$ cat src/rtl/registro_pkg.sv
// Shared definitions for the registro storage register: default width, word type, parity helper.
package registro_pkg;

  localparam int unsigned REGISTRO_DEFAULT_WIDTH = 8;

  typedef logic [REGISTRO_DEFAULT_WIDTH-1:0] registro_word_t;

  // Even parity: 1 when the word holds an odd number of ones.
  function automatic logic registro_parity(input registro_word_t word);
    return ^word;
  endfunction

endpackage

$ cat src/rtl/registro_if.sv
// Data bus for registro: write data/enable in, stored value (and optional parity) out.
// Optional parity signal is present only when REGISTRO_PARITY_EN is defined.
interface registro_if #(
  parameter int unsigned WIDTH = 8
);

  logic [WIDTH-1:0] in;
  logic             we;
  logic [WIDTH-1:0] out;
`ifdef REGISTRO_PARITY_EN
  logic             parity;

  modport master (output in, output we, input out, input parity);
  modport slave  (input in, input we, output out, output parity);
`else
  modport master (output in, output we, input out);
  modport slave  (input in, input we, output out);
`endif

endinterface

$ cat src/rtl/registro_bit.sv
// Single storage bit: synchronous active-low reset to rst_val, load d when we, else hold.
module registro_bit (
  input  logic clock,
  input  logic rst_n,
  input  logic rst_val,
  input  logic we,
  input  logic d,
  output logic q
);

  always_ff @(posedge clock) begin
    if (!rst_n) begin
      q <= rst_val;
    end else if (we) begin
      q <= d;
    end
  end

endmodule

$ cat src/rtl/registro.sv
// Edge-triggered WIDTH-bit register with write enable, built from registro_bit slices.
// Define REGISTRO_PARITY_EN to add a registered even-parity output tracking the stored word.
module registro
  import registro_pkg::*;
#(
  parameter int unsigned     WIDTH       = REGISTRO_DEFAULT_WIDTH,
  parameter logic [WIDTH-1:0] RESET_VALUE = '0
) (
  input  logic       clock,
  input  logic       rst_n,
  registro_if.slave  bus
);

  logic [WIDTH-1:0] q;

  for (genvar i = 0; i < WIDTH; i++) begin : g_bit
    registro_bit u_bit (
      .clock   (clock),
      .rst_n   (rst_n),
      .rst_val (RESET_VALUE[i]),
      .we      (bus.we),
      .d       (bus.in[i]),
      .q       (q[i])
    );
  end

  assign bus.out = q;

`ifdef REGISTRO_PARITY_EN
  localparam logic ResetParity = ^RESET_VALUE;

  logic in_parity;
  logic parity_q;

  // Zero-extension into the package word type leaves parity unchanged.
  if (WIDTH <= REGISTRO_DEFAULT_WIDTH) begin : g_pkg_parity
    assign in_parity = registro_parity(registro_word_t'(bus.in));
  end else begin : g_wide_parity
    assign in_parity = ^bus.in;
  end

  registro_bit u_parity (
    .clock   (clock),
    .rst_n   (rst_n),
    .rst_val (ResetParity),
    .we      (bus.we),
    .d       (in_parity),
    .q       (parity_q)
  );

  assign bus.parity = parity_q;
`endif

endmodule

$ cat src/flat_wrapper.sv
// flat-port wrapper written by rule: the top's interface ports become plain ports
module registro_flat import registro_pkg::*;
#(
  parameter int unsigned     WIDTH       = REGISTRO_DEFAULT_WIDTH,
  parameter logic [WIDTH-1:0] RESET_VALUE = '0
)
  (clock, rst_n, bus_in, bus_we, bus_out);
  registro_if #(.WIDTH(WIDTH)) bus_i ();
  input  logic clock;
  input  logic rst_n;
  input wire logic [$bits(bus_i.in)-1:0] bus_in;
  input wire logic [$bits(bus_i.we)-1:0] bus_we;
  output wire logic [$bits(bus_i.out)-1:0] bus_out;
  assign bus_i.in = bus_in;
  assign bus_i.we = bus_we;
  assign bus_out = bus_i.out;
  registro #(.WIDTH(WIDTH), .RESET_VALUE(RESET_VALUE)) u_core (.clock(clock), .rst_n(rst_n), .bus(bus_i));
endmodule
$ cat config.mk
export PLATFORM = ihp-sg13g2
export DESIGN_NAME = registro_flat
export DESIGN_NICKNAME = d
export VERILOG_FILES = /design/src/rtl/registro_pkg.sv /design/src/rtl/registro_if.sv /design/src/rtl/registro_bit.sv /design/src/rtl/registro.sv /design/src/flat_wrapper.sv
export SDC_FILE = /design/constraint.sdc
export NUM_CORES = 1
export LEC_CHECK = 0
export BUFFER_PORTS_ARGS = -buffer_cell sg13g2_buf_2
export CORE_AREA = 18 18 81 84
export DETAILED_ROUTE_END_ITERATION = 8
export DIE_AREA = 0 0 99 102
export GPL_ROUTABILITY_DRIVEN = 0
export SLEW_MARGIN = 10
export SYNTH_ARGS = -nofsm -noshare
export SYNTH_HDL_FRONTEND = slang
export SYNTH_SLANG_ARGS = --single-unit
$ cat constraint.sdc
create_clock -name clock -period 0.8 [get_ports clock]
set_input_delay 0.16 -clock clock [delete_from_list [all_inputs] [get_ports clock]]
set_output_delay 0.16 -clock clock [all_outputs]
set_load 0.005 [all_outputs]
==> run_results.csv <==
group,metric,value,unit
yosys,synth_top_cell_by_area,"dfrbpq_1",
placed_design,io_buffers,18,
power_and_ir_drop,power_leakage,199.1,nW
final_layout,layout-area-overhead-vs-synth,19.14,%
routing,wl_per_cell,24.08,um
routing,postRouteAntennaNets,0,
final_layout,largestRegisters,"u_core.g_bit.u_bit.q x8",
floorplanning,die_x,99,um
clock_network,cts-root-buf,"buf_2",
global_route,grt_pass1_vias,258,
yosys,syn-instance-count,34,
timing,report.final.setup_viol,0,
timing,whs,0.2128,ns
routing,num_vias,221,
global_route,grt_pass1_wl,1.879,mm
yosys,synth-xor-area-share,0,%
worst_setup_path,cp_max_fo,2,
timing,finalCritPeriodShare,73.14,%
yosys,synthMuxAreaShare,20.15,%
power_and_ir_drop,power_frac_comb,9.6,%
power_and_ir_drop,p_sw_share,14.47,%
floorplanning,fp.dieArea,0.01010,mm^2
floorplanning,tapCellCount,0,
worst_setup_path,crit_path_cell_trace,"buf_2",
floorplanning,num_rows,17,
worst_setup_path,cp-start-kind,"flop",
clock_network,path_clk_slew,0.05,ns
run,maxCapViolCount,0,
clock_network,hold_buffers,0,
min_path,hold-path-cell-count,2,
min_path,worst_hold_path.endpoint,"u_core.g_bit[7].u_bit.q",
global_route,grtUsageTotal,2.003,%
yosys,synth_ff_type,"dfrbpq_1",
yosys,synth.distinct_cells,6,
clock_network,numCtsBuffers,3,
routing,totalWireLength,1.276,mm
worst_setup_path,critPathKind,"flop to output port",
power_and_ir_drop,switchingPower,116.5,uW
outcome,status,"finished, final reports clean",
timing,maxSlewHeadroom,95.04,%
yosys,synth_comb_area_leader,"multiplexers",
worst_setup_path,ff2ff_setup_slack,0.31,ns
worst_setup_path,slowest_stage,"dfrbpq_1",
worst_setup_path,timing.critical_path.max_delay_family,"flip-flops",
routing,drc,0,
yosys,synth_commonest_cells,"and2_1 (8), buf_1 (8), dfrbpq_1 (8), mux2_1 (8)",
yosys,yosys_register_bits,8,
floorplanning,start_util,17.96,%
final_layout,finish.instance_area,858.2,um^2
clock_network,post_cts_resized,0,
routing,wl_metal3,558,um
yosys,syn_avg_cell_area,21.19,um^2
clock_network,cts_setup_buffers,0,
timing,drv_fanout,0,
power_and_ir_drop,p_per_area,938.3,mW/mm^2
yosys,synth_top_area_share,54.41,%
yosys,yosysWarnings,1,
clock_network,cts.path.max_buffers,2,
final_layout,fillCellCount,294,
timing,clock.fmax,1709,MHz
routing,vias_per_cell,4.170,
final_layout,num-nets-final,66,
global_route,grt.overflow.total,0,
timing,fin_ws,0.2149,ns
timing,min_period,0.5851,ns
final_layout,largest_reg_flops,8,
power_and_ir_drop,internal_power,688.5,uW
worst_setup_path,slowest_delay,0.19,ns
power_and_ir_drop,vdd_drop_max,3.872,mV
timing,finalSetupTns,0,ns
clock_network,cts.sinks,8,
placed_design,dp_hpwl,1.049,mm
worst_setup_path,critPathRequiredTime,0.64,ns
routing,drt-pass1-iter-count,3,
worst_setup_path,cp_num_cells,1,
yosys,syn-cell-area,720.3,um^2
worst_setup_path,rr_startpoint,"u_core.g_bit[2].u_bit.q",
routing,wl_metal4,0,um
clock_network,htreeDepth,1,
final_layout,drive_gt1_share,39.62,%
worst_setup_path,cp.arrival,0.43,ns
routing,drt-metal2-wl,718,um
timing,finalMaxSlewViolations,0,
final_layout,antennaDiodeCount,0,
yosys,synthSimpleGateAreaFrac,10.08,%
floorplanning,core_area,0.004010,mm^2
worst_setup_path,cp-startpoint,"u_core.g_bit[2].u_bit.q",
worst_setup_path,path_buf_inv,1,
yosys,synth-compound-area-share,0,%
power_and_ir_drop,power.share.clock,19.5,%
worst_setup_path,endpoint_kind,"output port",
timing,rsz0062_at_grt,"no",
floorplanning,pin_count,19,
timing,hold_viol_final,0,
floorplanning,die_h,102,um
power_and_ir_drop,pwr-share-seq,70.9,%
min_path,min-delay-path-class,"primary input to flop",
clock_network,clk_latency,0.15,ns
worst_setup_path,r2r_cells,2,
global_route,antenna_found_initial,0,
yosys,yosys-top-cells-area,"dfrbpq_1 (54%), mux2_1 (20%), and2_1 (10%), buf_1 (8.1%), buf_16 (6.3%)",
placed_design,place_ws,0.1105,ns
min_path,min-delay-start,"rst_n",
global_route,grt_max_degree,9,
clock_network,cts_tree,"built",
routing,drt_iter0_markers,2,
timing,worst_pin_slew,0.1244,ns
final_layout,regMostFlops,"u_core.g_bit.u_bit.q",
timing,finalClockSkew,0,ns
yosys,ys_seq_area_share,54.41,%
placed_design,dpl-instance-area,831.0,um^2
worst_setup_path,r2r_end,"u_core.g_bit[2].u_bit.q",
==> power groups by stage <==
stage | clock network (mW) | logic, mW | registers [mW]
2_1_floorplan | 0 | 0.0580 | 0.576
3_3_place_gp | 0 | 0.0783 | 0.578
3_5_place_dp | 0 | 0.0789 | 0.579
4_1_cts | 0.167 | 0.0792 | 0.571
5_1_grt | 0.187 | 0.0870 | 0.572
6_report | 0.157 | 0.0770 | 0.571
==> final cells by class <==
cell class                 count  area [um^2]  share of cell area (%)
sequential                     8        391.9                   45.67
multi-input combinational     16        217.7                   25.37
tie                            8        58.06                   6.765
timing repair buffer          18        163.3                   19.03
clock buffer                   3        27.22                   3.171
==> stage by stage <==
stage          util [%]  total power [mW]  cells
6_report          21.40            0.8053     53
3_5_place_dp      20.72            0.6578     50
2_1_floorplan         -            0.6339     41
5_1_grt           21.40            0.8456     53
4_1_cts           21.40            0.8170     53
3_3_place_gp      20.72            0.6562     50
==> cells in the final DEF (no fill, tap or decap) <==
| cell | n |
|---|---|
| mux2_1 | 8 |
| and2_1 | 8 |
| tiehi | 8 |
| dfrbpq_1 | 8 |
| buf_2 | 21 |
==> layer usage <==
layer	up-vias	track usage, %	share of wire [%]
Metal5	-	0	0
Metal1	138	-	-
Metal2	83	5.407	56
Metal3	0	2.861	44
Metal4	0	0	0
==> how the worst max path moves through the flow <==
stage / to / slack (ns)
floorplan: u_core.g_bit[0].u_bit.q / 0.25
global placement: u_core.g_bit[3].u_bit.q / 0.12
detailed placement: u_core.g_bit[5].u_bit.q / 0.11
CTS: bus_out[2] / 0.20
global route: bus_out[1] / 0.17
finish: bus_out[2] / 0.21
==> cell families (layout without fill, tap and decap cells) <==
family / Yosys count / in the layout
buffers and inverters: 9 / 21
flip-flops: 8 / 8
multiplexers: 8 / 8
other: 1 / 8
AND/OR/NAND/NOR: 8 / 8
Note: power is estimated with default switching activity, not from simulation.
